===== src/rtl/dec_scan_pkg.sv =====
// rtl/dec_scan_pkg.sv - shared types for the decoder/scanner block
package dec_scan_pkg;

  typedef enum logic [1:0] {
    IDLE = 2'd0,
    HOLD = 2'd1,
    SCAN = 2'd2
  } state_t;

endpackage


===== src/rtl/dec_n.sv =====
// rtl/dec_n.sv - combinational N-to-2**N one-hot decoder with enable
module dec_n #(
  parameter int N = 3
) (
  input  logic [N-1:0]    sel,
  input  logic            en,
  output logic [2**N-1:0] y
);

  always_comb begin
    y = '0;
    if (en) y[sel] = 1'b1;
  end

endmodule


===== src/rtl/dec_scan.sv =====
// rtl/dec_scan.sv - latched decoder with a walking-one scan mode
module dec_scan
  import dec_scan_pkg::*;
#(
  parameter int N       = 3,
  parameter int DWELL_W = 4
) (
  input  logic               clk,
  input  logic               rst_n,
  input  logic [N-1:0]       a,
  input  logic               load,
  input  logic               scan_start,
  input  logic [DWELL_W-1:0] dwell,
  input  logic               clr,
  input  logic               en,
  output logic [2**N-1:0]    y,
  output logic               busy,
  output logic               done
);

  localparam logic [N-1:0] IDX_MAX = {N{1'b1}};

  state_t             state, state_n;
  logic [N-1:0]       idx, idx_n;
  logic [DWELL_W-1:0] cnt, cnt_n;
  logic               done_n;
  logic [2**N-1:0]    y_reg;

  always_ff @(posedge clk or negedge rst_n) begin
    if (!rst_n) begin
      state <= IDLE;
      idx   <= '0;
      cnt   <= '0;
      done  <= 1'b0;
    end else begin
      state <= state_n;
      idx   <= idx_n;
      cnt   <= cnt_n;
      done  <= done_n;
    end
  end

  // clr outranks everything; load and scan_start are deaf while scanning
  always_comb begin
    state_n = state;
    idx_n   = idx;
    cnt_n   = cnt;
    done_n  = 1'b0;
    if (clr) begin
      state_n = IDLE;
    end else begin
      unique case (state)
        IDLE, HOLD: begin
          if (scan_start) begin
            state_n = SCAN;
            idx_n   = a;
            cnt_n   = dwell;
          end else if (load) begin
            state_n = HOLD;
            idx_n   = a;
          end
        end
        SCAN: begin
          if (cnt != '0) begin
            cnt_n = cnt - 1'b1;
          end else if (idx != IDX_MAX) begin
            idx_n = idx + 1'b1;
            cnt_n = dwell;
          end else begin
            state_n = IDLE;
            done_n  = 1'b1;
          end
        end
        default: state_n = IDLE;
      endcase
    end
  end

  dec_n #(.N(N)) u_dec (
    .sel (idx),
    .en  (state != IDLE),
    .y   (y_reg)
  );

  assign y    = en ? y_reg : '0;
  assign busy = (state == SCAN);

  a_onehot0 : assert property (@(posedge clk) disable iff (!rst_n) $onehot0(y_reg));
  a_done_1c : assert property (@(posedge clk) disable iff (!rst_n) done |=> !done);

endmodule


===== config.mk =====
export PLATFORM = asap7
export DESIGN_NAME = dec_scan
export DESIGN_NICKNAME = d
export VERILOG_FILES = /design/src/rtl/dec_scan_pkg.sv /design/src/rtl/dec_n.sv /design/src/rtl/dec_scan.sv
export SDC_FILE = /design/constraint.sdc
export NUM_CORES = 1
export LEC_CHECK = 0
export BUFFER_PORTS_ARGS = -buffer_cell BUFx4_ASAP7_75t_R
export CORE_MARGIN = 0.5
export CORE_UTILIZATION = 48
export CORNER = WC
export DETAILED_ROUTE_END_ITERATION = 10
export PLACE_DENSITY = 0.76
export SLEW_MARGIN = 20
export SYNTH_ARGS = -nofsm -noshare
export SYNTH_HDL_FRONTEND = slang
export SYNTH_SLANG_ARGS = --single-unit

===== constraint.sdc =====
# times in ps, capacitances in fF
create_clock -name clk -period 395 [get_ports clk]
set_clock_uncertainty 20 [all_clocks]
set_input_delay 39.5 -clock clk [delete_from_list [all_inputs] [get_ports clk]]
set_output_delay 39.5 -clock clk [all_outputs]
set_load 3 [all_outputs]

==> metrics.yaml, run 1 <==
vias: 1037
path_max_fanout: 4
yosys_warnings: 1
status: "finished, final reports clean"
worstPathArrival_ps: 334
cts_tree: "done"
dr_wl_m4_um: 19
ys_seq_elements: 10
fin_nets: 152
core_sq_um: 24.1
powerDensity_nw_per_um2: 5130
ys_seq_area_frac: 0.311
worst_pin_slew_ps: 85.4
slew_headroom: 0.733
maxCapViolCount: 0
hp-class: "input pin to register"
num_io_pins: 23
finalWirelength_um: 274
die_area_sq_um: 36.5
syn_area_per_cell_sq_um: 0.133
ant_nets: 0
crit_path_end_kind: "output port"
period_share: 0.997
clock-sinks: 10
max_freq_mhz: 2540
synthCells: 92
dp_hpwl_um: 180
gp_congestion: 0.515
start_kind: "register"
grt_max_degree: 11
rows: 18
rsz0062_at_grt: "true"
drt-initial-drc-count: 24
finalHoldViolations: 0
chipWidth_um: 6.04
cts.path.max_buffers: 2
path_cells: "BUFx3, NAND2x2, AND3x4, AND3x1, BUFx6f"
vias_per_cell: 5.99
io_buffer_count: 22
async_flop_share: 1.00
report.final.slew_viol_count: 0
syn_area_sq_um: 12.2
start_util: 0.505
path_buf_inv: 2
vdd_ir_drop_max_mv: 2.28
dr_wl_m3_um: 146
wl_per_cell_um: 1.58
required_ps: 336
setup_viol: 0
num_antenna_cells: 0
p_total_uw: 89.0
nFillCells: 127
whs_ps: 4.53
crit_path_max_incr_delay_ps: 96
cp_slowest_cell: "DFFASRHQNx1"
root_buffer: "BUFx2"
dp.cells: 157
cpLargestDelayFamily: "simple AND/OR/NAND/NOR gates"
clk_pin_slew_ps: 30
fin_area_sq_um: 17.4
numCtsBuffers: 3
p_leak_nw: 211
h-tree-depth: 1
fp.dieH_um: 6.04
grt_overflow: 0
dpl_cell_area_sq_um: 15.5
drc: 0
period_needed_ps: 394
clk_latency_ps: 58
firstDrtPassIters: 3
drive_gt1_frac: 0.518
grt_pass1_vias: 974
layout.cells.non_filler: 173
track_usage: 0.0960
synth_cell_types: 30
grt_pass1_wl_um: 429
worstSetupPathType: "register to output port"
area_growth_pct: 42.2
ys.flop_type: "DFFASRHQNx1"
wl_m2_um: 99
[where the power goes]
group | switching (mW) | internal [mW]
combinational | 0.0232 | 0.0221
sequential | 0.00345 | 0.0259
clock | 0.00802 | 0.00608
[layout make-up]
| type | instances | area [sq um] | area share |
|---|---|---|---|
| multi-input combinational | 58 | 7.04 | 0.406 |
| timing repair buffer | 42 | 4.14 | 0.239 |
| sequential | 10 | 3.79 | 0.218 |
| tap | 36 | 1.05 | 0.0605 |
| inverter | 14 | 0.671 | 0.0387 |
| tie | 10 | 0.437 | 0.0252 |
| clock buffer | 3 | 0.219 | 0.0126 |
[worst reg2reg max path: stages (launching register included)]
cell and delay (ps):
DFFASRHQNx1 97, BUFx6f 38, BUFx2 43, OA21x2 54
OR5x1 73, OA211x2 58
[final timing paths]
check	slack [ps]	cells after the start	end	from
worst max-delay path	1	5	y[0]	state[0]
worst max register to register	4	5	cnt[0]	state[1]
min in group asynchronous	14	3	cnt[1]	rst_n
worst min-delay path	5	2	cnt[3]	dwell[3]
worst min register to register	89	2	cnt[3]	cnt[3]
max in group asynchronous	317	3	idx[2]	rst_n
[cells in the mapped netlist, types with 2 or more instances]
cell type / instances / area [sq um]
AND3x1: 11 / 0.962
NOR2x1: 5 / 0.437
OA211x2: 5 / 0.583
BUFx2: 2 / 0.146
AND4x2: 2 / 0.233
OR4x2: 3 / 0.350
DFFASRHQNx1: 10 / 3.79
OR3x1: 6 / 0.525
BUFx3: 2 / 0.175
AO32x1: 4 / 0.467
AND2x2: 4 / 0.350
INVx1: 12 / 0.525
NAND2x1: 4 / 0.350
AO22x1: 3 / 0.394
BUFx6f: 4 / 0.583
[metal layers]
metal | vias to the layer above | part of all wire | track usage
M7 | - | 0 | 0
M6 | 0 | 0 | 0
M5 | 0 | 0.029 | 0.0370
M4 | 16 | 0.069 | 0.0156
M3 | 56 | 0.53 | 0.186
M2 | 557 | 0.36 | 0.233
M1 | 408 | - | -
[what timing repair did]
item | CTS | global route
endpoints found under the setup margin | 9 | 9
setup buffers | 6 | 5
hold endpoints to repair | 10 | 0
pin swaps | 1 | 2
hold buffers | 2 | 0
gates resized for setup | 5 | 15
gates cloned | 0 | 0
[per-stage QoR]
stage,setup WS (ps),setup TNS [ps],utilization
floorplan,-2.65,-3.80,-
global placement,23.6,0,0.641
detailed placement,22.7,0,0.641
CTS,-4.52,-19.6,0.684
global route,-8.24,-28.7,0.719
finish,1.15,0,0.719
[registers in the layout (all words and copies together) (netlist names)]
register	cells
idx	3
done	1
cnt	4
state	2
[cell usage in the layout, fill, tap and decap left out, types with 2 or more instances in the layout]
master | netlist | layout
AO22x1 | 3 | 3
BUFx6f | 4 | 8
NOR2x1 | 5 | 5
NAND2x2 | 0 | 2
TIEHIx1 | 1 | 10
OR3x1 | 6 | 6
AND3x4 | 0 | 2
OA211x2 | 5 | 5
AND2x2 | 4 | 4
NAND2x1 | 4 | 2
BUFx4 | 0 | 15
AO32x1 | 4 | 4
OR4x2 | 3 | 3
DFFASRHQNx1 | 10 | 10
INVx2 | 1 | 2
INVx1 | 12 | 11
BUFx2 | 2 | 20
AND3x1 | 11 | 9
AND4x2 | 2 | 2
[cells by family (layout without fill, tap and decap cells)]
logic type / after synthesis / in the layout / synth area share
simple gates: 40 / 40 / 0.342
buf+inv: 23 / 59 / 0.137
compound gates: 18 / 18 / 0.207
flops: 10 / 10 / 0.311
other cells: 1 / 10 / 0.00358
(Power assumes the default switching activity.)
==> inputs of run 2 (changes only) <==
BUFFER_PORTS_ARGS = -buffer_cell BUFx2_ASAP7_75t_R   (was -buffer_cell BUFx4_ASAP7_75t_R)
CORE_UTILIZATION = 55   (was 48)
PLACE_DENSITY = 0.82   (was 0.76)
SLEW_MARGIN = default   (was 20)
clock period = 490 ps   (was 395 ps; I/O delays follow)
==> run 2 against run 1 <==
Net effect: combinational power shrank 45%; first-iteration DRC count down 29%; utilization is 1.8 points lower; sequential power decreased by 7.1%; critical path type unchanged; largest power group is now sequential cells; wire length decreased by 16%; register-to-register slack improved by 68 ps; cell area is 14% lower; critical path depth is 1 lower; final cell count is 9.2% lower; via count shrank 4.1%; clock-buffer cell count rose by 1; die area down 11%.
==> metrics.yaml, run 2 (synthesized netlist as in run 1, its figures left out) <==
layout_common_cells: "BUFx2, INVx1, AND3x1"  # was BUFx2, BUFx4, INVx1
largest_reg_flops: 4  # unchanged
largest-register: "cnt"  # unchanged
finalHoldViolations: 0  # unchanged
report.final.slew_viol_count: 0  # unchanged
required_ps: 421  # was 336 ps
area_growth_pct: 22.3  # was 42.2%
pwr-share-clk: 0.247  # was 0.158
worstSetupPathType: "register to output port"  # unchanged
vdd_ir_drop_max_mv: 2.44  # was 2.28 mV
grt_pass1_wl_um: 384  # was 429 um
drt-initial-drc-count: 17  # was 24
crit_start: "state[1]"  # was state[0]
layout_setup_ws_ps: 20.2  # was 1.15 ps
crit_path_end_kind: "output port"  # unchanged
clock-sinks: 10  # unchanged
vias_per_cell: 6.34  # was 5.99
period_share: 0.959
fin_util: 0.700  # was 0.719
p_seq_frac: 0.392  # was 0.330
rsz0062_at_grt: "false"  # was true
swShare: 0.379  # was 0.390
die_area_sq_um: 32.6  # was 36.5 sq um
hp-class: "input pin to asynchronous set/reset pin"  # was input pin to register
path_max_fanout: 10  # was 4
place_ws_ps: 81.4  # was 22.7 ps
start_kind: "register"  # unchanged
timing.setup.tns_ps: 0  # unchanged
clk_pin_slew_ps: 33  # was 30 ps
worstRegToRegCells: 5  # unchanged
p_switching_uw: 26.4  # was 34.7 uW
drc: 0  # unchanged
core_sq_um: 21.3  # was 24.1 sq um
r2r-end: "idx[0]"  # was cnt[0]
setup_viol: 0  # unchanged
p_comb_frac: 0.361  # was 0.512
track_usage: 0.0906  # was 0.0960
num_antenna_cells: 0  # unchanged
vias: 995  # was 1037
clk_latency_ps: 60  # was 58 ps
cts_tree: "done"  # unchanged
period_needed_ps: 470
powerDensity_nw_per_um2: 4670  # was 5130 nW/um^2
h-tree-depth: 1  # unchanged
wl_per_cell_um: 1.46  # was 1.58 um
dp_hpwl_um: 178  # was 180 um
firstDrtPassIters: 3  # unchanged
endpoint: "y[3]"  # was y[0]
drive_gt1_frac: 0.423  # was 0.518
io_buffer_count: 22  # unchanged
fin_nets: 137  # was 152
finalWirelength_um: 230  # was 274 um
num_io_pins: 23  # unchanged
grt_pass1_vias: 921  # was 974
nFillCells: 116  # was 127
r2r_start: "state[1]"  # unchanged
worst_pin_slew_ps: 153  # was 85.4 ps
grt_overflow: 0  # unchanged
slew_headroom: 0.521  # was 0.733
dp.cells: 150  # was 157
p_int_uw: 43.1  # was 54.1 uW
max_freq_mhz: 2130
start_util: 0.572  # was 0.505
final_common_cell: "BUFx2"  # unchanged
grt_max_degree: 11  # unchanged
root_buffer: "BUFx2"  # unchanged
p_total_uw: 69.7  # was 89.0 uW
fp.dieH_um: 5.71  # was 6.04 um
chipWidth_um: 5.71  # was 6.04 um
ant_nets: 0  # unchanged
status: "finished, final reports clean"  # unchanged
reg_top3: "cnt: 4 flops, idx: 3 flops, state: 2 flops"  # unchanged
cts.path.max_buffers: 2  # unchanged
maxCapViolCount: 0  # unchanged
worstPathArrival_ps: 401  # was 334 ps
regToRegSetupSlack_ps: 72  # was 4 ps
p_leak_nw: 143  # was 211 nW
numCtsBuffers: 3  # unchanged
gp_congestion: 0.494  # was 0.515
rows: 17  # was 18
layout.cells.non_filler: 157  # was 173
cts_setup_buffers: 0  # was 6
-- run 2: changes by cell type in the layout (fill, tap and decap cells not counted), sizes merged --
cell and change:
BUF -14
-- run 2: area by class of cell --
class                   count  area [sq um]  share of cell area
well taps                  34         0.991              0.0664
repair buffers             27          1.97               0.132
multi-input cells          58          6.69               0.448
inverters                  14         0.656              0.0439
flip-flops and latches     10          3.79               0.254
tie cells                  10         0.437              0.0293
clock buffers               4         0.394              0.0264
-- run 2: stage by stage --
stage	cell area, sq um	hold slack (ps)
5_1_grt	14.9	11.8
2_1_floorplan	12.6	0.752
6_report	14.9	12.5
3_3_place_gp	14.3	37.1
4_1_cts	14.9	11.1
3_5_place_dp	14.3	38.0
-- run 2: how the worst min path moves through the flow --
stage          slack [ps]  cells after the start        to   from
6_report               13                      3      done  rst_n
3_5_place_dp           38                      1  state[1]  rst_n
3_3_place_gp           37                      1    cnt[1]  rst_n
5_1_grt                12                      3    cnt[0]  rst_n
4_1_cts                11                      3  state[1]  rst_n
2_1_floorplan         0.8                      0    cnt[0]  rst_n
-- run 2: what timing repair did --
action                                 CTS  global route
resized for setup                        0             0
endpoints found under the hold margin   11             0
hold buffers                             3             0
-- run 2: power by group through the flow --
stage | sequential (mW) | clock [mW] | combinational, mW
2_1_floorplan | 0.0251 | 0 | 0.0263
3_3_place_gp | 0.0274 | 0 | 0.0241
3_5_place_dp | 0.0276 | 0 | 0.0245
4_1_cts | 0.0273 | 0.0174 | 0.0249
5_1_grt | 0.0277 | 0.0180 | 0.0263
6_report | 0.0273 | 0.0172 | 0.0251
-- run 2: critical path: stages, from the launching register on --
cell	delay [ps]
DFFASRHQNx1	153
NAND2x1	50
AND3x1	57
AND3x1	43
BUFx2	36
-- run 2: routing by layer --
metal | GRT usage | wire length, um | up-vias
M7 | 0 | 0 | -
M6 | 0 | 0 | 0
M5 | 0.0457 | 13 | 0
M4 | 0.0190 | 23 | 22
M3 | 0.167 | 108 | 72
M2 | 0.216 | 85 | 522
M1 | - | - | 379
==> inputs of run 3 (changes only) <==
CELL_PAD_IN_SITES_DETAIL_PLACEMENT = 1   (was default)
CELL_PAD_IN_SITES_GLOBAL_PLACEMENT = 2   (was default)
CORE_UTILIZATION = 30   (was 55)
GPL_TIMING_DRIVEN = 0   (was default)
PLACE_DENSITY = default   (was 0.82)
PLACE_DENSITY_LB_ADDON = 0.1   (was default)
==> run 3 against run 2 <==
Net effect: critical path depth is 1 higher; wire length grew 17%; setup slack better by 1.7 ps; clock power is essentially flat; sequential power fell by 7%; via count rose by 1.0%; die area increased by 67%; clock-buffer cell count did not move; first-iteration DRC count increased by 47%; non-clock buffer count up 6; final cell count up 11%; utilization is 29 points lower; critical path type unchanged.
==> metrics.yaml, run 3 (synthesized netlist as in run 1, its figures left out) <==
slew_headroom: 0.729  # was 0.521
finalHoldViolations: 0  # unchanged
pwr-share-clk: 0.231  # was 0.247
hp-class: "input pin to asynchronous set/reset pin"  # unchanged
required_ps: 421  # about the same
die_area_sq_um: 54.4  # was 32.6 sq um
final_common_cell: "BUFx2"  # unchanged
setup_viol: 0  # unchanged
finalWirelength_um: 268  # was 230 um
grt_overflow: 0  # unchanged
dr_wl_m4_um: 17  # was 23 um
p_leak_nw: 160  # was 143 nW
dpl_cell_area_sq_um: 15.5  # was 14.3 sq um
whs_ps: 11.0  # was 12.5 ps
layout_setup_ws_ps: 21.9  # was 20.2 ps
drive_gt1_frac: 0.450  # was 0.423
gp_congestion: 0.492  # was 0.494
io_buffer_count: 21  # was 22
swShare: 0.366  # was 0.379
nFillCells: 266  # was 116
wl_per_cell_um: 1.53  # was 1.46 um
fin_nets: 143  # was 137
crit_path_end_kind: "output port"  # unchanged
r2r_start: "cnt[0]"  # was state[1]
largest-register: "cnt"  # unchanged
path_max_fanout: 10  # unchanged
num_io_pins: 23  # unchanged
vdd_ir_drop_max_mv: 1.16  # was 2.44 mV
p_comb_frac: 0.427  # was 0.361
timing.setup.tns_ps: 0  # unchanged
worstSetupPathType: "register to output port"  # unchanged
grt_pass1_vias: 1021  # was 921
vias: 1005  # was 995
rows: 23  # was 17
place_ws_ps: 59.1  # was 81.4 ps
chipWidth_um: 7.38  # was 5.71 um
fp.dieH_um: 7.38  # was 5.71 um
p_int_uw: 47.0  # was 43.1 uW
wl_m2_um: 116  # was 85 um
worstRegToRegCells: 5  # unchanged
core_sq_um: 39.2  # was 21.3 sq um
root_buffer: "BUFx2"  # unchanged
start_kind: "register"  # unchanged
p_switching_uw: 27.2  # was 26.4 uW
report.final.slew_viol_count: 0  # unchanged
regToRegSetupSlack_ps: 53  # was 72 ps
rsz0062_at_grt: "false"  # unchanged
clk_latency_ps: 60  # about the same
largest_reg_flops: 4  # unchanged
numCtsBuffers: 3  # unchanged
r2r-end: "cnt[0]"  # was idx[0]
drc: 0  # unchanged
firstDrtPassIters: 2  # was 3
reg_top3: "cnt: 4 flops, idx: 3 flops, state: 2 flops"  # unchanged
num_antenna_cells: 0  # unchanged
area_growth_pct: 31.8  # was 22.3%
crit_start: "state[1]"  # unchanged
cts_setup_buffers: 0  # unchanged
period_share: 0.955  # was 0.959
layout_common_cells: "BUFx2, INVx1, AND3x1"  # unchanged
cts.path.max_buffers: 2  # unchanged
worstPathArrival_ps: 399  # was 401 ps
cts_tree: "done"  # unchanged
drt-initial-drc-count: 25  # was 17
maxCapViolCount: 0  # unchanged
clock-sinks: 10  # unchanged
max_freq_mhz: 2140  # was 2130 MHz
worst_pin_slew_ps: 86.6  # was 153 ps
track_usage: 0.0697  # was 0.0906
p_seq_frac: 0.342  # was 0.392
fin_area_sq_um: 16.1  # was 14.9 sq um
clk_pin_slew_ps: 35  # was 33 ps
start_util: 0.311  # was 0.572
period_needed_ps: 468  # was 470 ps
vias_per_cell: 5.74  # was 6.34
dr_wl_m3_um: 125  # was 108 um
grt_pass1_wl_um: 448  # was 384 um
dp_hpwl_um: 206  # was 178 um
ant_nets: 0  # unchanged
endpoint: "y[2]"  # was y[3]
powerDensity_nw_per_um2: 4620  # was 4670 nW/um^2
grt_max_degree: 11  # unchanged
status: "finished, final reports clean"  # unchanged
h-tree-depth: 1  # unchanged
p_total_uw: 74.4  # was 69.7 uW
[run 3: changes by cell type in the layout (fill, tap and decap cells not counted)]
cell and delta:
BUFx6f +4, BUFx4f +1, BUFx3 +2, BUFx2 -1
[run 3: power by group through the flow]
stage	sequential (mW)	combinational [mW]	clock [mW]
after floorplan	0.0251	0.0263	0
after global placement	0.0257	0.0313	0
after detailed placement	0.0258	0.0315	0
after CTS	0.0254	0.0320	0.0177
after global routing	0.0257	0.0336	0.0186
final	0.0254	0.0318	0.0172
[run 3: final cells by class]
type                       count  area [sq um]  area share
clock buffer                   4         0.394      0.0245
multi-input combinational     58          6.69       0.416
tap                           46          1.34      0.0834
inverter                      14         0.656      0.0408
timing repair buffer          24          1.75       0.109
buffer                         9          1.02      0.0635
sequential                    10          3.79       0.236
tie                           10         0.437      0.0272
[run 3: per-stage QoR]
stage	utilization	instances
2_1_floorplan	-	101
3_3_place_gp	0.394	168
3_5_place_dp	0.394	168
4_1_cts	0.410	175
5_1_grt	0.410	175
6_report	0.410	175
[run 3: metal layers]
layer,share of wire,up-vias,global-route usage
M1,-,391,-
M2,0.43,550,0.160
M3,0.47,46,0.130
M4,0.063,18,0.0242
M5,0.034,0,0.0274
M6,0,0,0
M7,0,-,0
[run 3: how the worst min path moves through the flow]
| stage | to | slack (ps) |
|---|---|---|
| floorplan | cnt[0] | 0.8 |
| global placement | cnt[1] | 39 |
| detailed placement | cnt[1] | 40 |
| CTS | cnt[1] | 10 |
| global route | cnt[1] | 11 |
| finish | cnt[1] | 11 |
[run 3: timing repair]
item | 4_1_cts | 5_1_grt
endpoints found under the setup margin | 0 | 0
resized for setup | 0 | 0
hold buffers | 3 | 0
hold endpoints to repair | 11 | 0
[run 3: worst max-delay path: stages, from the launching register on]
cell,delay (ps)
DFFASRHQNx1,118
BUFx3,58
NAND2x1,31
AND3x1,53
AND3x1,42
BUFx2,36
